`config.mk`:
```
export PLATFORM = asap7
export DESIGN_NAME = dmem_arbiter
export DESIGN_NICKNAME = d
export VERILOG_FILES = /design/src/rtl/dmem_arbiter.sv
export SDC_FILE = /design/constraint.sdc
export NUM_CORES = 1
export LEC_CHECK = 0
export BUFFER_PORTS_ARGS = -buffer_cell BUFx4_ASAP7_75t_R
export CORE_MARGIN = 1
export CORE_UTILIZATION = 31
export CORNER = BC
export CTS_BUF_LIST = BUFx4_ASAP7_75t_R BUFx8_ASAP7_75t_R BUFx16f_ASAP7_75t_R
export CTS_CLUSTER_SIZE = 28
export DETAILED_ROUTE_END_ITERATION = 8
export GPL_TIMING_DRIVEN = 0
export MAX_ROUTING_LAYER = M5
export PLACE_DENSITY = 0.77
export REMOVE_ABC_BUFFERS = 1
export SLEW_MARGIN = 0
export SYNTH_ARGS = -nofsm -noshare
export SYNTH_HDL_FRONTEND = slang
export SYNTH_SLANG_ARGS = --single-unit
export TNS_END_PERCENT = 100
```
`constraint.sdc`:
```
# times in ps, capacitances in fF
create_clock -name clk -period 210 [get_ports clk]
set_input_delay 42 -clock clk [delete_from_list [all_inputs] [get_ports clk]]
set_output_delay 42 -clock clk [all_outputs]
set_load 1 [all_outputs]
```
`src/rtl/dmem_arbiter.sv`:
```
// Two-requester arbiter for the single-port data memory: CPU load/store path vs debug/loader port.
// Round-robin with a bounded debug burst lock; read data returns one cycle after the grant.
//
// last_gnt | meaning
// CPU      | CPU owned the most recent granted cycle; a tie goes to debug
// DBG      | debug owned the most recent granted cycle (reset value); a tie goes to the CPU
module dmem_arbiter #(
    parameter int ADDR_W   = 6,
    parameter int DATA_W   = 16,
    parameter int LOCK_MAX = 8
) (
    input  logic              clk,
    input  logic              rst_n,
    input  logic              cpu_req,
    input  logic              cpu_we,
    input  logic [ADDR_W-1:0] cpu_addr,
    input  logic [DATA_W-1:0] cpu_wdata,
    output logic              cpu_gnt,
    output logic              cpu_stall,
    output logic              cpu_rvalid,
    input  logic              dbg_req,
    input  logic              dbg_we,
    input  logic [ADDR_W-1:0] dbg_addr,
    input  logic [DATA_W-1:0] dbg_wdata,
    input  logic              dbg_lock,
    output logic              dbg_gnt,
    output logic              dbg_rvalid,
    output logic [DATA_W-1:0] rdata,
    output logic              mem_en,
    output logic              mem_we,
    output logic [ADDR_W-1:0] mem_addr,
    output logic [DATA_W-1:0] mem_wdata,
    input  logic [DATA_W-1:0] mem_rdata
);

    localparam int CNT_W = $clog2(LOCK_MAX + 1);
    localparam logic [CNT_W-1:0] LOCK_TOP = CNT_W'(LOCK_MAX);

    typedef enum logic {
        OWNER_CPU = 1'b0,
        OWNER_DBG = 1'b1
    } owner_t;

    owner_t           last_gnt, last_gnt_nxt;
    logic [CNT_W-1:0] lock_cnt, lock_cnt_nxt;
    logic             cpu_rd_q, dbg_rd_q;
    logic             grant_cpu, grant_dbg;
    logic             lock_hold, lock_expired;

    // Grants are gated by rst_n so every output is low for the whole reset window.
    always_comb begin
        grant_cpu    = 1'b0;
        grant_dbg    = 1'b0;
        lock_expired = cpu_req && (lock_cnt == LOCK_TOP);
        lock_hold    = dbg_lock && dbg_req && (last_gnt == OWNER_DBG) && (lock_cnt < LOCK_TOP);
        if (rst_n) begin
            if (cpu_req && dbg_req) begin
                if (lock_expired)
                    grant_cpu = 1'b1;
                else if (lock_hold)
                    grant_dbg = 1'b1;
                else if (last_gnt == OWNER_DBG)
                    grant_cpu = 1'b1;
                else
                    grant_dbg = 1'b1;
            end else if (cpu_req) begin
                grant_cpu = 1'b1;
            end else if (dbg_req) begin
                grant_dbg = 1'b1;
            end
        end
    end

    always_comb begin
        last_gnt_nxt = last_gnt;
        if (grant_cpu)
            last_gnt_nxt = OWNER_CPU;
        else if (grant_dbg)
            last_gnt_nxt = OWNER_DBG;

        lock_cnt_nxt = lock_cnt;
        if (!dbg_lock || grant_cpu)
            lock_cnt_nxt = '0;
        else if (grant_dbg && cpu_req && (lock_cnt != LOCK_TOP))
            lock_cnt_nxt = lock_cnt + 1'b1;
    end

    always_ff @(posedge clk or negedge rst_n) begin
        if (!rst_n) begin
            last_gnt <= OWNER_DBG;
            lock_cnt <= '0;
            cpu_rd_q <= 1'b0;
            dbg_rd_q <= 1'b0;
        end else begin
            last_gnt <= last_gnt_nxt;
            lock_cnt <= lock_cnt_nxt;
            cpu_rd_q <= grant_cpu && !cpu_we;
            dbg_rd_q <= grant_dbg && !dbg_we;
        end
    end

    always_comb begin
        mem_en    = grant_cpu || grant_dbg;
        mem_we    = 1'b0;
        mem_addr  = '0;
        mem_wdata = '0;
        if (grant_cpu) begin
            mem_we    = cpu_we;
            mem_addr  = cpu_addr;
            mem_wdata = cpu_wdata;
        end else if (grant_dbg) begin
            mem_we    = dbg_we;
            mem_addr  = dbg_addr;
            mem_wdata = dbg_wdata;
        end
    end

    assign cpu_gnt    = grant_cpu;
    assign dbg_gnt    = grant_dbg;
    assign cpu_stall  = rst_n && cpu_req && !grant_cpu;
    assign cpu_rvalid = cpu_rd_q;
    assign dbg_rvalid = dbg_rd_q;
    assign rdata      = (cpu_rd_q || dbg_rd_q) ? mem_rdata : '0;

endmodule
```
`asap7_excerpts/config.mk`:
```
# Excerpt of asap7/config.mk
# The design's config.mk overrides what is set with ?=.
export DONT_USE_CELLS          = *x1p*_ASAP7* *xp*_ASAP7*
export DONT_USE_CELLS          += SDF* ICG*
export IO_PLACER_H             ?= M4
export IO_PLACER_V             ?= M5
export PLACE_DENSITY ?= 0.60
export MIN_ROUTING_LAYER       ?= M2
export MIN_CLK_ROUTING_LAYER   ?= M4
export MAX_ROUTING_LAYER       ?= M7
```
`asap7_excerpts/tech.lef`:
```
# Excerpt of asap7/lef/asap7_tech_1x_201209.lef
LAYER M1
  TYPE ROUTING ;
  DIRECTION VERTICAL ;
  PITCH 0.036 ;
  WIDTH 0.018 ;
END M1
LAYER M2
  TYPE ROUTING ;
  DIRECTION HORIZONTAL ;
  WIDTH 0.018 ;
  PITCH 0.045 0.036 ;
END M2
LAYER M3
  TYPE ROUTING ;
  DIRECTION VERTICAL ;
  PITCH 0.036 ;
  WIDTH 0.018 ;
END M3
LAYER M4
  TYPE ROUTING ;
  DIRECTION HORIZONTAL ;
  PITCH 0.048 ;
  WIDTH 0.024 ;
END M4
LAYER M5
  TYPE ROUTING ;
  DIRECTION VERTICAL ;
  PITCH 0.048 ;
  WIDTH 0.024 ;
END M5
LAYER M6
  TYPE ROUTING ;
  DIRECTION HORIZONTAL ;
  PITCH 0.064 ;
  WIDTH 0.032 ;
END M6
LAYER M7
  TYPE ROUTING ;
  DIRECTION VERTICAL ;
  PITCH 0.064 ;
  WIDTH 0.032 ;
  TYPE ROUTING ;
  DIRECTION VERTICAL ;
END M7
# Excerpt of asap7/lef/asap7sc7p5t_28_R_1x_220121a.lef
SITE asap7sc7p5t
  CLASS CORE ;
  SIZE 0.054 BY 0.270 ;
END asap7sc7p5t
```
`asap7_excerpts/setRC.tcl`:
```
# Excerpt of asap7/setRC.tcl
# Resistance in kohm and capacitance in fF, per um of wire. Final timing uses extracted values instead.
set_layer_rc -layer M2 -resistance 4.62311E-02 -capacitance 1.84542E-01
set_layer_rc -layer M3 -resistance 3.63251E-02 -capacitance 1.53955E-01
set_layer_rc -layer M4 -resistance 2.03083E-02 -capacitance 1.89434E-01
set_layer_rc -layer M5 -resistance 1.93005E-02 -capacitance 1.71593E-01
set_layer_rc -layer M6 -resistance 1.18619E-02 -capacitance 1.76146E-01
set_layer_rc -layer M7 -resistance 1.25311E-02 -capacitance 1.47030E-01
set_wire_rc -signal -resistance 3.23151E-02 -capacitance 1.73323E-01
set_wire_rc -clock -resistance 5.13971E-02 -capacitance 1.44549E-01
```
`asap7_excerpts/cells.lib`:
```
/* An excerpt, not the whole library; the values are those that the flow read. It holds, for a
   selection of cell families, the type with the most total area after synthesis of the first run.
   Some cells of the worst setup path after synthesis of the first run are included. Delay tables
   are given for some arcs of that path, cut to the rows and columns near its slews and loads. Of an
   arc's conditions, only those that set its delay on the path are kept. Further tables are
   examples, with their first few index points only. Units and nominal conditions, the same in each
   file, are given once. Other cells, attributes and tables are omitted. */
/* asap7/lib/NLDM/asap7sc7p5t_AO_RVT_FF_nldm_211120.lib.gz */
library (asap7sc7p5t_AO_RVT_FF_nldm_211120) {
  delay_model : table_lookup;
  capacitive_load_unit (1,ff);
  leakage_power_unit : "1pW";
  time_unit : "1ps";
  voltage_unit : "1V";
  nom_temperature : 0;
  nom_voltage : 0.77;
  operating_conditions (PVT_0P77V_0C) {
    process : 1;
    temperature : 0;
    voltage : 0.77;
  }
  lu_table_template (delay_template_7x7_x1) {
    variable_1 : input_net_transition;
    variable_2 : total_output_net_capacitance;
  }
  power_lut_template (power_template_7x7_x1) {
    variable_1 : input_transition_time;
    variable_2 : total_output_net_capacitance;
  }
  cell (AO22x2_ASAP7_75t_R) {
    area : 0.1458;
    leakage_power () {
      value : 123.291;
    }
    pin (Y) {
      direction : output;
      function : "(A1 * A2) + (B1 * B2)";
      timing () {
        related_pin : "A2";
        timing_sense : positive_unate;
        timing_type : combinational;
        when : "(A1 * !B1 * B2)";
        cell_fall (delay_template_7x7_x1) {
          index_1 ("5, 10, 20");
          index_2 ("1.44, 2.88, 5.76");
          values ( \
            "18.6396, 21.1547, 25.3028", \
            "19.7787, 22.2858, 26.4425", \
            "22.0403, 24.5384, 28.6781" \
          );
        }
      }
      internal_power () {
        related_pin : "B2";
        when : "(!A1 * !A2 * B1)";
        rise_power (power_template_7x7_x1) {
          index_1 ("5, 10, 20");
          index_2 ("1.44, 2.88");
          values ( \
            "0.216476, 0.225806", \
            "0.209628, 0.218411", \
            "0.204578, 0.210686" \
          );
        }
      }
    }
    pin (A1) {
      direction : input;
      capacitance : 0.572704;
    }
    pin (A2) {
      direction : input;
      capacitance : 0.622443;
    }
    pin (B1) {
      direction : input;
      capacitance : 0.609381;
    }
    pin (B2) {
      direction : input;
      capacitance : 0.648766;
    }
  }
}
/* asap7/lib/NLDM/asap7sc7p5t_INVBUF_RVT_FF_nldm_220122.lib.gz */
library (asap7sc7p5t_INVBUF_RVT_FF_nldm_211120) {
  lu_table_template (delay_template_7x7_x1) {
    variable_1 : input_net_transition;
    variable_2 : total_output_net_capacitance;
  }
  cell (BUFx6f_ASAP7_75t_R) {
    area : 0.1458;
    leakage_power () {
      value : 260.93;
    }
    pin (Y) {
      direction : output;
      function : "A";
      timing () {
        related_pin : "A";
        timing_sense : positive_unate;
        timing_type : combinational;
        cell_fall (delay_template_7x7_x1) {
          index_1 ("5, 10, 20, 40");
          index_2 ("2.88, 5.76, 11.52, 23.04");
          values ( \
            "11.6621, 13.293, 16.0337, 20.8956", \
            "13.3651, 14.9841, 17.745, 22.5971", \
            "16.4406, 18.0847, 20.795, 25.6444", \
            "20.8547, 22.59, 25.426, 30.38" \
          );
        }
      }
    }
    pin (A) {
      direction : input;
      capacitance : 1.33316;
    }
  }
  cell (INVx4_ASAP7_75t_R) {
    area : 0.08748;
    pin (Y) {
      direction : output;
      function : "!A";
      timing () {
        related_pin : "A";
        timing_sense : negative_unate;
        timing_type : combinational;
        cell_fall (delay_template_7x7_x1) {
          index_1 ("10, 20, 40");
          index_2 ("2.88, 5.76, 11.52");
          values ( \
            "5.67323, 7.83062, 11.2904", \
            "7.1301, 9.94438, 14.2799", \
            "8.92144, 12.7233, 18.5092" \
          );
        }
      }
    }
    pin (A) {
      direction : input;
      capacitance : 2.5933;
    }
  }
}
/* asap7/lib/NLDM/asap7sc7p5t_OA_RVT_FF_nldm_211120.lib.gz */
library (asap7sc7p5t_OA_RVT_FF_nldm_211120) {
  lu_table_template (delay_template_7x7_x1) {
    variable_1 : input_net_transition;
    variable_2 : total_output_net_capacitance;
  }
  cell (OAI21x1_ASAP7_75t_R) {
    area : 0.11664;
    pin (Y) {
      direction : output;
      function : "(!A1 * !A2) + (!B)";
      timing () {
        related_pin : "A2";
        timing_sense : negative_unate;
        timing_type : combinational;
        cell_rise (delay_template_7x7_x1) {
          index_1 ("10, 20");
          index_2 ("2.88, 5.76, 11.52");
          values ( \
            "14.4116, 21.754, 36.3768", \
            "16.8088, 24.1873, 38.8103" \
          );
        }
      }
    }
    pin (A1) {
      direction : input;
      capacitance : 1.23921;
    }
    pin (A2) {
      direction : input;
      capacitance : 1.07892;
    }
    pin (B) {
      direction : input;
      capacitance : 1.37889;
    }
  }
}
/* asap7/lib/NLDM/asap7sc7p5t_SIMPLE_RVT_FF_nldm_211120.lib.gz */
library (asap7sc7p5t_SIMPLE_RVT_FF_nldm_250407) {
  lu_table_template (delay_template_7x7) {
    variable_1 : input_net_transition;
    variable_2 : total_output_net_capacitance;
  }
  cell (AND2x2_ASAP7_75t_R) {
    area : 0.08748;
    cell_leakage_power : 91.3895;
    leakage_power () {
      value : 91.3895;
    }
    pin (Y) {
      direction : output;
      function : "(A * B)";
      timing () {
        related_pin : "A";
        timing_sense : positive_unate;
        timing_type : combinational;
        cell_fall (delay_template_7x7) {
          index_1 ("20, 40");
          index_2 ("1.44, 2.88");
          values ( \
            "19.8157, 22.0731", \
            "25.0816, 27.4386" \
          );
        }
      }
    }
    pin (A) {
      direction : input;
      capacitance : 0.565527;
    }
    pin (B) {
      direction : input;
      capacitance : 0.577011;
    }
  }
}
/* asap7/lib/NLDM/asap7sc7p5t_SEQ_RVT_FF_nldm_220123.lib */
library (asap7sc7p5t_SEQ_RVT_FF_nldm_220123) {
  lu_table_template (delay_template_7x7) {
    variable_1 : input_net_transition;
    variable_2 : total_output_net_capacitance;
  }
  cell (DFFASRHQNx1_ASAP7_75t_R) {
    area : 0.37908;
    leakage_power () {
      value : 190.671;
    }
    pin (QN) {
      direction : output;
      function : "IQN";
      timing () {
        related_pin : "CLK";
        timing_sense : non_unate;
        timing_type : rising_edge;
        cell_fall (delay_template_7x7) {
          index_1 ("5, 10");
          index_2 ("2.88, 5.76");
          values ( \
            "46.7566, 56.3899", \
            "48.2945, 57.9249" \
          );
        }
      }
    }
    pin (CLK) {
      direction : input;
      capacitance : 0.503152;
    }
    pin (D) {
      direction : input;
      capacitance : 0.623429;
    }
    pin (RESETN) {
      direction : input;
      capacitance : 0.802909;
    }
    pin (SETN) {
      direction : input;
      capacitance : 1.16446;
    }
    ff (IQN,IQNN) {
      clear : "!SETN";
      clocked_on : "CLK";
      next_state : "!D";
      preset : "!RESETN";
    }
  }
}
```
== Yosys cells after proc, flatten, opt, wreduce, memory -nomap -nowiden ==
Index checks and enable logic that the tools add are counted.
Storage, ports and cells
  flip-flop bits (word level): 7
  input port bits: 67
  output and inout bits: 45
  word-level logic and storage cells: 52
Operators by class
  add/sub/neg operators: 1
  $lt $le $gt $ge: 1
  equal/unequal tests: 2
  multiplexer cells: 24
  reduce and logical (&&, ||, !) cells: 20
Operators by type and width (count)
  two-way mux 16 bit: 3
  two-way mux 1 bit: 17
  two-way mux 6 bit: 2
  logical AND 1 bit: 11
  two-way mux 4 bit: 2
  adder 4 x 1 -> 4 bit (second input constant): 1
  == test 4 bit (second input constant): 1
  zero test 1 bit: 4
  less-than comparator 4 bit (second input constant): 1
  inequality test 4 bit (second input constant): 1
  nonzero test 2 bit: 2
  logical OR 1 bit: 3

== Depth between registers and ports, before layout ==
Gate-level depths: netlist of the first run.
  depth after elaboration: 11
  mapped depth: 6
  gate-level depth less buffers: 5

== Worst setup path after synthesis of the first run ==
No wires, ideal clock.
  kind: flip-flop to output port
  start point: reg lock_cnt[0]
  end point: out mem_wdata[10]
  arrival: 164.1 ps
  path slack: 3.9 ps
  stages on the path, launching flop included: 7
  path buffers: 1
  cells stage by stage: DFFASRHQNx1 AND2x2 AO32x1 OAI21x1 INVx4 BUFx6f AO22x2
On the way
  elaborated cells on any way between the ends: 14
  classes of those cells: order compare (1); eq/ne (1); mux (10); reduce/logical (2)
RTL lines
  start: declaration: line 45  | logic [CNT_W-1:0] lock_cnt, lock_cnt_nxt;
  start signal: assignment: line 96  | lock_cnt <= lock_cnt_nxt;
  less-than comparator 4 bit: line 55  | lock_hold = dbg_lock && dbg_req && (last_gnt == OWNER_DBG) && (lock_cnt < LOCK_TOP);
  logical AND 1 bit: line 55
  two-way mux 1 bit: line 60  | else if (lock_hold)
  two-way mux 1 bit *: line 58  | if (lock_expired)
  two-way mux 1 bit *: line 57  | if (cpu_req && dbg_req) begin
  two-way mux 1 bit *: line 56  | if (rst_n) begin
  named net cpu_gnt: line 18  | output logic cpu_gnt,
  two-way mux 16 bit *: line 107  | if (grant_cpu) begin
  end: declaration: line 32  | output logic [DATA_W-1:0] mem_wdata,
The timed path passes the listed nets; every way through them passes the cells marked *.

== Worst setup path in the final report of the first run ==
  start point: reg lock_cnt[0]
  end point: out mem_addr[1]
On the way
  word-level cells in the longest chain between the ends: 8
  elaborated cells on any way between the ends: 14
  classes of those cells: order compare (1); eq/ne (1); mux (10); reduce/logical (2)
Ends and longest elaborated chain
  less-than comparator 4 bit: line 55
  logical AND 1 bit: line 55
  two-way mux 1 bit: line 60
  two-way mux 1 bit: line 58
  two-way mux 1 bit: line 57
  two-way mux 1 bit: line 56
  two-way mux 6 bit: line 111  | end else if (grant_dbg) begin
  two-way mux 6 bit *: line 107
  end: declaration: line 31  | output logic [ADDR_W-1:0] mem_addr,
Every way passes the cells marked *; elsewhere a longest branch is shown, timed or not.

== Use of the excerpt's cells after synthesis of the first run ==
Instances and area
  AO22x2: count 19, area 2.770 um^2
  DFFASRHQNx1: count 7, area 2.654 um^2
  AND2x2: count 20, area 1.750 um^2
  BUFx6f: count 3, area 0.437 um^2
  OAI21x1: count 1, area 0.117 um^2
  INVx4: count 1, area 0.087 um^2
  types not in the excerpt (18): count 42, area 3.718 um^2
  all cells: count 93, area 11.533 um^2

== Slew, load and delay along the worst setup path after synthesis of the first run ==
No wires, ideal clock.
Launch
  kind: flip-flop to output port
  clock arrival at the launching flip-flop: 0.0 ps
Arcs
  DFFASRHQNx1: timing arc CLK->QN, edge in and out rise->fall, input slew 0.0 ps, load 4.68 fF, arc delay 51.2 ps
  AND2x2: timing arc A->Y, edge in and out fall->fall, input slew 35.3 ps, load 0.51 fF, arc delay 22.4 ps
  AO32x1: timing arc A3->Y, edge in and out fall->fall, input slew 6.0 ps, load 1.08 fF, arc delay 23.3 ps
  OAI21x1: timing arc A2->Y, edge in and out fall->rise, input slew 10.4 ps, load 5.54 fF, arc delay 21.3 ps
  INVx4: timing arc A->Y, edge in and out rise->fall, input slew 37.4 ps, load 4.46 fF, arc delay 10.7 ps
  BUFx6f: timing arc A->Y, edge in and out fall->fall, input slew 13.4 ps, load 6.60 fF, arc delay 16.4 ps
  AO22x2: timing arc A2->Y, edge in and out fall->fall, input slew 9.1 ps, load 1.00 fF, arc delay 18.8 ps
End of the path
  arrival: 164.1 ps
  data required time: 168.0 ps
  path slack: 3.9 ps

==> flow_metrics.py, run 1 <==
metrics = {
    "outcome": {
        "outcome": "finished, violations left",
        "failed_checks": "setup timing",
    },
    "final_layout": {
        "nets": 291,
        "mostFrequentLayoutCells": "89 x BUFx4, 25 x BUFx6f, 23 x AO22x2",
        "diodes": 0,
        "drive_gt1_share_pct": 81.6,
        "area_growth_pct": 131,
        "fill_cells": 178,
        "final_common_cell": "BUFx4",
    },
    "yosys": {
        "synth_cell_type_count": 24,
        "synth-seq-area-share_pct": 23.0,
        "syn_area_sq_um": 11.5,
        "avgSynthCellArea_sq_um": 0.124,
        "ys.flop_type": "DFFASRHQNx1",
        "synth.yosys.warnings": 1,
        "ys_ff_latch": 7,
        "synthArstFlopShare_pct": 100,
        "synthCells": 93,
    },
    "pwr": {
        "powerDensity_mw_per_mm2": 9480,
        "finalPower_w": 0.000253,
        "leakage_nw": 19.0,
        "vdd_ir_drop_max_mv": 3.03,
    },
    "floorplanning": {
        "rows": 22,
        "core_region_area_sq_um": 35.9,
        "boundaryPins": 112,
        "die_area_sq_um": 65.6,
        "start_util_pct": 32.1,
        "die-height_microns": 8.10,
        "die_w_microns": 8.10,
    },
    "worst_setup_path": {
        "crit_path_end": "mem_addr[1]",
        "crit_path_end_kind": "primary output",
        "critical_path_class": "flip-flop to primary output",
        "cp_slowest_stage_delay_ps": 45,
        "crit_fanout": 7,
        "r2r_end": "lock_cnt[2]$_DFFE_PN0P_",
        "crit_path_cell_trace": "BUFx3, INVx2, OR5x1, AND4x2, AO22x2, BUFx6f",
        "r2r_setup_slack_ps": 34,
        "path_buf_inv": 3,
        "cp_slowest_cell": "DFFASRHQNx1",
        "critPathTopFamily": "simple AND/OR/NAND/NOR gates",
        "cp_data_arrival_time_ps": 208,
        "start_kind": "flip-flop",
        "crit_required_ps": 168,
        "cp.depth": 6,
        "crit_start": "lock_cnt[0]$_DFFE_PN0P_",
        "r2r_cells": 5,
        "reg2reg_from": "lock_cnt[0]$_DFFE_PN0P_",
    },
    "place": {
        "gp_congestion": 0.657,
        "dp_hpwl_microns": 408,
        "pre_cts_ws_ps": -23.6,
        "io_buffer_count": 111,
    },
    "grt": {
        "grt.overflow.total": 0,
        "grt_pass1_vias": 1658,
        "grtUsageTotal_pct": 13.4,
        "grt_max_degree": 17,
        "grt_pass1_wl_microns": 820,
    },
    "clock_tree": {
        "ctsRootBufferMaster": "BUFx4",
        "clk_pin_slew_worst_paths_ps": 10,
        "clk_latency_ps": 34,
        "htree_levels": 1,
        "cts_tree": "done",
        "clock-sinks": 7,
        "cts_hold_buf": 0,
        "clockBufferDepth": 2,
        "cts_inserted_buffers": 3,
    },
    "job": {
        "maxCapViolCount": 0,
    },
    "timing": {
        "setup_ws_ps": -40.2,
        "drv_slew": 0,
        "worstMarginPinSlew_ps": 68.1,
        "period_share_pct": 119,
        "finalClockSkew_ps": 1.29,
        "fin_hold_ws_ps": 7.93,
        "setup_violations": 26,
        "hold_viol_final": 0,
        "slew_headroom_pct": 78.7,
        "fin_crit_ps": 250,
        "rsz0062_at_grt": "yes",
        "fmax_ghz": 4.00,
    },
    "routing": {
        "firstDrtPassIters": 2,
        "routed_wl_microns": 522,
        "viasPerCell": 5.69,
        "vias": 1520,
        "detail_route.iter0.violations": 8,
        "ant_nets": 0,
        "drcViolationCount": 0,
        "routedWlPerCell_microns": 1.96,
    },
    "hold_path": {
        "holdCritPathClass": "input port to async pin",
    },
}
per-stage QoR:
step | setup TNS, ps | util [%] | cells | cell area [sq um]
global route | -1096 | 74.2 | 267 | 26.7
finish | -977 | 74.2 | 267 | 26.7
CTS | -937 | 73.9 | 266 | 26.6
detailed placement | -523 | 66.3 | 249 | 23.8
global placement | -476 | 66.3 | 249 | 23.8
floorplan | 0 | - | 94 | 11.2
kinds of logic after synthesis:
family,synth area share (%)
and+or+nand+nor,29.0
AOI/OAI and AO/OA,35.1
buffers and inverters,9.73
DFF,23.0
xor gates and xnor gates,2.78
other,0.379
worst register-to-register path, stage by stage, from the launching register on:
cell	delay, ps
DFFASRHQNx1	45
AND2x2	20
AO32x1	23
OAI21x1	28
BUFx3	23
AND4x2	25
cells in the mapped netlist (2+ instances only):
cell type,count,area share [%]
AO21x1,2,1.5
BUFx6f,3,3.8
OA21x2,2,1.8
AO22x1,4,4.6
AO22x2,19,24
AND3x1,5,3.8
NAND2x1,3,2.3
XNOR2x2,2,2.8
AND2x2,20,15
INVx1,10,3.8
NOR2x1,3,2.3
AND4x2,2,2.0
DFFASRHQNx1,7,23
worst min path at each step:
stage	startpoint	endpoint	slack, ps	cells after the start
floorplan	rst_n	last_gnt$_DFFE_PN1P_	16	0
global placement	rst_n	last_gnt$_DFFE_PN1P_	48	1
detailed placement	rst_n	last_gnt$_DFFE_PN1P_	48	1
CTS	rst_n	lock_cnt[2]$_DFFE_PN0P_	8	1
global route	rst_n	lock_cnt[1]$_DFFE_PN0P_	7	1
finish	rst_n	lock_cnt[1]$_DFFE_PN0P_	8	1
registers in the layout, indices dropped and copies added, names as in the netlist:
register and cells:
cpu_rvalid 1, last_gnt 1, dbg_rvalid 1, lock_cnt 4
repair_timing:
action,4_1_cts,5_1_grt
setup buffers,8,1
pin swaps,29,2
gates resized for setup,60,1
setup endpoints to repair,26,26
cloned,5,0
cell type report:
cell class                      instances  area [sq um]  area share, %
Timing Repair Buffer                  120          13.2           49.6
Multi-Input combinational cell         72          8.12           30.5
Sequential cell                         7          2.65           9.95
Tap cell                               44          1.28           4.81
Inverter                               11         0.539           2.02
Clock buffer                            4         0.408           1.53
Tie cell                                7         0.306           1.15
Timing Repair inverter                  2         0.131          0.492
metal layers:
metal / share of wire, % / wire length, microns / GRT usage, %
M7: 0 / 0 / -
M6: 0 / 0 / -
M5: 2.3 / 12 / 2.69
M4: 25 / 129 / 12.2
M3: 41 / 213 / 18.1
M2: 32 / 167 / 18.2
power breakdown:
group	switching [W]	total (W)	internal [W]
sequential	0.00000225	0.0000362	0.0000339
clock	0.0000187	0.0000637	0.0000450
combinational	0.0000475	0.000153	0.000105
Note: power is estimated with default switching activity, not from simulation.
==> run 2: changes to the inputs <==
Settings changed: RECOVER_POWER set to 25.
==> run 2 against run 1 <==
Against the previous run:
- the run still ends with setup timing unresolved
- global-route usage unchanged
- final area is 0.11% lower
- critical path depth stayed put
- routed wire length grew 0.19%
- hold slack better by 1.5 ps
- first-iteration DRC count is the same
- maximum frequency about the same
- register-to-register slack hardly changed
- sequential share of layout area about the same
==> flow_metrics.py, run 2 (synthesis results as in run 1) <==
metrics = {
    "timing": {
        "period_share_pct": 119,
        "setup_violations": 26,
        "fin_crit_ps": 250,
        "finalClockSkew_ps": 1.29,
        "rsz0062_at_grt": "yes",
        "setup_ws_ps": -40.2,
        "slew_headroom_pct": 78.7,
        "worstMarginPinSlew_ps": 68.1,
        "hold_viol_final": 0,
        "fmax_ghz": 4.00,
        "drv_slew": 0,
        "tns_ps": -978,
    },
    "final_layout": {
        "fill_cells": 178,
        "drive_gt1_share_pct": 81.6,
        "mostFrequentLayoutCells": "88 x BUFx4, 25 x BUFx6f, 23 x AO22x2",
        "final_common_cell": "BUFx4",
        "post-route-util_pct": 74.1,
        "diodes": 0,
        "nets": 291,
        "largest-register": "lock_cnt",
        "largest_register_ffs": 4,
        "area_growth_pct": 131,
    },
    "routing": {
        "wl_m3_microns": 213,
        "wl_m4_microns": 129,
        "routed_wl_microns": 523,
        "ant_nets": 0,
        "vias": 1520,
        "detail_route.iter0.violations": 8,
        "routedWlPerCell_microns": 1.96,
        "viasPerCell": 5.69,
        "drcViolationCount": 0,
        "wl_m2_microns": 167,
        "firstDrtPassIters": 2,
    },
    "pwr": {
        "pwr-share-seq_pct": 14.3,
        "switching_power_w": 0.0000685,
        "leakage_nw": 19.0,
        "vdd_ir_drop_max_mv": 3.03,
        "p_clk_share_pct": 25.2,
        "finalPower_w": 0.000253,
        "combPwrFrac_pct": 60.4,
        "switching_share_pct": 27.1,
        "powerDensity_mw_per_mm2": 9480,
        "p_int_w": 0.000184,
    },
    "worst_setup_path": {
        "start_kind": "flip-flop",
        "crit_path_end_kind": "primary output",
        "crit_fanout": 7,
        "cp_data_arrival_time_ps": 208,
        "crit_required_ps": 168,
        "critical_path_class": "flip-flop to primary output",
    },
    "floorplanning": {
        "start_util_pct": 32.1,
        "die-height_microns": 8.10,
        "die_w_microns": 8.10,
        "core_region_area_sq_um": 35.9,
        "die_area_sq_um": 65.6,
        "rows": 22,
        "boundaryPins": 112,
    },
    "place": {
        "dp_hpwl_microns": 408,
        "gp_congestion": 0.657,
        "io_buffer_count": 111,
        "pre_cts_ws_ps": -23.6,
    },
    "job": {
        "maxCapViolCount": 0,
    },
    "clock_tree": {
        "ctsRootBufferMaster": "BUFx4",
        "clockBufferDepth": 2,
        "clk_pin_slew_worst_paths_ps": 10,
        "cts_inserted_buffers": 3,
        "clock-sinks": 7,
        "cts_tree": "done",
        "clk_latency_ps": 34,
        "htree_levels": 1,
        "cts_hold_buf": 0,
    },
    "grt": {
        "grt.overflow.total": 0,
        "grt_pass1_vias": 1658,
        "grt_pass1_wl_microns": 820,
        "grtUsageTotal_pct": 13.4,
        "grt_max_degree": 17,
    },
    "outcome": {
        "outcome": "finished, violations left",
        "failed_checks": "setup timing",
    },
    "hold_path": {
        "holdCritPathClass": "input port to async pin",
    },
}
==> run 2: cell count changes in the layout (fill, tap and decap cells not counted) <==
cell	delta
BUFx4	-1
BUFx2	+1
==> run 2: timing repair <==
action / in CTS / in global routing
gates resized for setup: 60 / 1
pin swaps: 29 / 2
setup buffers: 8 / 1
cloned: 5 / 0
endpoints found under the setup margin: 26 / 26
==> run 2: metal layers <==
metal	track usage [%]	part of all wire [%]	up-vias
M1	-	-	596
M2	18.2	32	735
M3	18.1	41	164
M4	12.2	25	25
M5	2.69	2.3	0
M6	-	0	0
M7	-	0	-
==> run 2: final cells by class <==
| type | count | area [sq um] | area share, % |
|---|---|---|---|
| timing repair buffer | 120 | 13.2 | 49.5 |
| multi-input combinational | 72 | 8.12 | 30.5 |
| sequential | 7 | 2.65 | 9.96 |
| tap | 44 | 1.28 | 4.82 |
| inverter | 11 | 0.539 | 2.03 |
| clock buffer | 4 | 0.408 | 1.53 |
| tie | 7 | 0.306 | 1.15 |
| timing repair inverter | 2 | 0.131 | 0.493 |
==> run 2: path summary, 6_finish.rpt <==
path,startpoint,endpoint,slack (ps),cells after the start
worst max register to register,lock_cnt[0]$_DFFE_PN0P_,lock_cnt[2]$_DFFE_PN0P_,34,5
max in group asynchronous,rst_n,last_gnt$_DFFE_PN1P_,175,1
worst min-delay path,rst_n,lock_cnt[1]$_DFFE_PN0P_,9,1
worst max-delay path,lock_cnt[0]$_DFFE_PN0P_,mem_addr[1],-40,6
worst min register to register,last_gnt$_DFFE_PN1P_,last_gnt$_DFFE_PN1P_,61,2
min in group clk,cpu_we,cpu_rvalid$_DFF_PN0_,20,2
==> run 2: through the flow <==
step | instance area, sq um | cells | hold WS, ps
floorplan | 11.2 | 94 | 16.2
global placement | 23.8 | 249 | 47.8
detailed placement | 23.8 | 249 | 48.0
CTS | 26.6 | 266 | 8.02
global route | 26.6 | 267 | 9.33
finish | 26.6 | 267 | 9.45
==> run 2: worst max-delay path: stages (launching register included) <==
cell	delay (ps)
DFFASRHQNx1	45
BUFx3	18
INVx2	6
OR5x1	42
AND4x2	26
AO22x2	23
BUFx6f	12
==> run 2: power groups by stage <==
stage / clock (W) / sequential, W / combinational, W
after global routing: 0.0000662 / 0.0000363 / 0.000158
after floorplan: 0 / 0.0000372 / 0.0000436
after CTS: 0.0000640 / 0.0000362 / 0.000152
after global placement: 0 / 0.0000375 / 0.000128
final: 0.0000637 / 0.0000362 / 0.000153
after detailed placement: 0 / 0.0000375 / 0.000129
==> run 3: changes to the inputs <==
Settings changed: ABC_AREA set to 1, CORE_UTILIZATION 31 to 37, PLACE_DENSITY 0.77 to 0.79.
==> run 3 against run 2 <==
Against the previous run:
- the run still ends with setup timing unresolved
- first-iteration DRC count up 38%
- clock power grew 0.6%
- combinational power grew 17%
- via count increased by 17%
- clock skew barely moved
- core utilization rose by 1.9 points
- power up 10%
- sequential share of layout area down 1.8 points
- synthesized cell count up 59%
- hold slack lost 3.2 ps
- largest power group unchanged
==> flow_metrics.py, run 3 <==
metrics = {
    "outcome": {
        "outcome": "finished, violations left",
        "failed_checks": "setup timing",
    },
    "timing": {
        "slew_headroom_pct": 74.4,
        "rsz0062_at_grt": "yes",
        "setup_ws_ps": -41.3,
        "period_share_pct": 120,
        "drv_slew": 0,
        "fin_crit_ps": 251,
        "worstMarginPinSlew_ps": 81.8,
        "fmax_ghz": 3.98,
        "finalClockSkew_ps": 1.30,
        "setup_violations": 26,
        "hold_viol_final": 0,
    },
    "final_layout": {
        "final_cells": 335,
        "post-route-util_pct": 76.1,
        "ff_latch_area_sq_um": 2.65,
        "nets": 355,
        "largest_register_ffs": 4,
        "largest-register": "lock_cnt",
        "fin_area_sq_um": 32.5,
        "mostFrequentLayoutCells": "90 x BUFx4, 33 x INVx1, 30 x OAI21x1",
        "diodes": 0,
        "fill_cells": 201,
        "drive_gt1_share_pct": 65.9,
        "multi_input_area_sq_um": 11.9,
        "final_common_cell": "BUFx4",
        "area_growth_pct": 97.9,
    },
    "clock_tree": {
        "cts_tree": "done",
        "ctsRootBufferMaster": "BUFx4",
        "cts_inserted_buffers": 3,
        "clockBufferDepth": 2,
        "htree_levels": 1,
        "clock-sinks": 7,
        "cts_hold_buf": 0,
        "clk_pin_slew_worst_paths_ps": 10,
        "clk_latency_ps": 35,
    },
    "worst_setup_path": {
        "reg2reg_from": "lock_cnt[3]$_DFFE_PN0P_",
        "r2r_end": "cpu_rvalid$_DFF_PN0_",
        "start_kind": "flip-flop",
        "crit_path_end_kind": "primary output",
        "cp_data_arrival_time_ps": 209,
        "critical_path_class": "flip-flop to primary output",
        "r2r_cells": 8,
        "crit_fanout": 8,
        "r2r_setup_slack_ps": 37,
        "crit_required_ps": 168,
    },
    "yosys": {
        "synth_top_area_cell": "OAI21x1",
        "netlist_top_cells_area": "OAI21x1 21%, DFFASRHQNx1 16%, NAND2x2 16%",
        "synth_most_common_cell": "INVx1",
        "syn_area_sq_um": 16.4,
        "synth_cell_type_count": 23,
        "synth-seq-area-share_pct": 16.2,
        "synthArstFlopShare_pct": 100,
        "avgSynthCellArea_sq_um": 0.111,
        "synthCells": 148,
        "synth_top_area_share_pct": 20.6,
        "ys_ff_latch": 7,
        "ys.flop_type": "DFFASRHQNx1",
        "yosys-top-cells-count": "34 x INVx1, 29 x OAI21x1, 18 x NAND2x2",
        "synth.yosys.warnings": 1,
    },
    "grt": {
        "grt_pass1_wl_microns": 821,
        "grt.overflow.total": 0,
        "grt_pass1_vias": 1799,
        "grtUsageTotal_pct": 11.2,
        "grt_max_degree": 18,
    },
    "place": {
        "dp_hpwl_microns": 403,
        "place_area_sq_um": 28.6,
        "io_buffer_count": 111,
        "place_inst": 307,
        "gp_congestion": 0.603,
    },
    "pwr": {
        "leakage_nw": 23.4,
        "vdd_ir_drop_max_mv": 2.06,
        "powerDensity_mw_per_mm2": 8560,
    },
    "routing": {
        "vias": 1774,
        "routedWlPerCell_microns": 1.56,
        "detail_route.iter0.violations": 11,
        "firstDrtPassIters": 2,
        "drcViolationCount": 0,
        "viasPerCell": 5.30,
        "ant_nets": 0,
        "routed_wl_microns": 524,
    },
    "floorplanning": {
        "die_area_sq_um": 75.0,
        "rows": 24,
        "die-height_microns": 8.66,
        "start_util_pct": 38.5,
        "boundaryPins": 112,
        "die_w_microns": 8.66,
        "core_region_area_sq_um": 42.7,
    },
    "job": {
        "maxCapViolCount": 0,
    },
    "hold_path": {
        "holdCritPathClass": "input port to async pin",
    },
}
run 3: logic make-up (layout without fill, tap and decap cells):
logic type	Yosys count	count (layout)	synth area share, %
buffers and inverters	42	173	14.9
DFF	7	7	16.2
other	1	7	0.266
AOI/OAI and AO/OA	52	53	34.9
xor gates and xnor gates	1	1	0.977
and+or+nand+nor	45	46	32.8
run 3: repair_timing:
| action | CTS | global route |
|---|---|---|
| endpoints found under the setup margin | 29 | 26 |
| gates cloned | 2 | 0 |
| pin swaps | 26 | 27 |
| gates resized for setup | 28 | 13 |
| setup buffers | 15 | 8 |
run 3: cell type report:
type                       count  area share (%)
timing repair buffer         133            43.5
tie                            7           0.943
sequential                     7            8.17
tap                           48            4.31
inverter                      36            5.03
clock buffer                   4            1.26
multi-input combinational    100            36.8
run 3: power by group:
group          internal, W  switching, W  total (W)
clock            0.0000450     0.0000191  0.0000641
combinational     0.000105     0.0000745   0.000179
sequential       0.0000332    0.00000136  0.0000346
total             0.000183     0.0000949   0.000278
run 3: critical path, cell delays in order, from the launching register on:
cell         delay [ps]
DFFASRHQNx1          53
NOR2x1               18
NAND2x2              10
AOI21x1              19
NOR2x2               14
BUFx6f               22
NAND2x2              11
OAI21x1               9
BUFx4f               14
run 3: worst max-delay path by stage:
stage	from	to	slack, ps	depth (start not counted)
floorplan	lock_cnt[3]$_DFFE_PN0P_	mem_addr[0]	-29	6
global placement	dbg_lock	mem_addr[1]	-70	8
detailed placement	dbg_lock	mem_addr[1]	-70	8
CTS	lock_cnt[3]$_DFFE_PN0P_	mem_addr[1]	-45	8
global route	lock_cnt[3]$_DFFE_PN0P_	mem_wdata[12]	-46	8
finish	lock_cnt[3]$_DFFE_PN0P_	mem_addr[1]	-41	8
run 3: metrics by stage:
| stage | hold WS [ps] | worst slack [ps] | TNS [ps] | total power, W |
|---|---|---|---|---|
| 2_1_floorplan | 16.2 | -29.3 | -594 | 0.000102 |
| 3_3_place_gp | 48.6 | -70.0 | -1603 | 0.000192 |
| 3_5_place_dp | 48.5 | -70.3 | -1608 | 0.000193 |
| 4_1_cts | 7.08 | -45.3 | -1033 | 0.000274 |
| 5_1_grt | 6.46 | -46.5 | -1096 | 0.000287 |
| 6_report | 6.26 | -41.3 | -956 | 0.000278 |
run 3: routing by layer:
layer,GRT usage (%),routed length (microns),share of wire (%),up-vias
M1,-,-,-,730
M4,7.73,99,19,30
M2,17.1,188,36,858
M6,-,0,0,0
M7,-,0,0,-
M5,3.82,29,5.5,0
M3,14.2,207,40,156
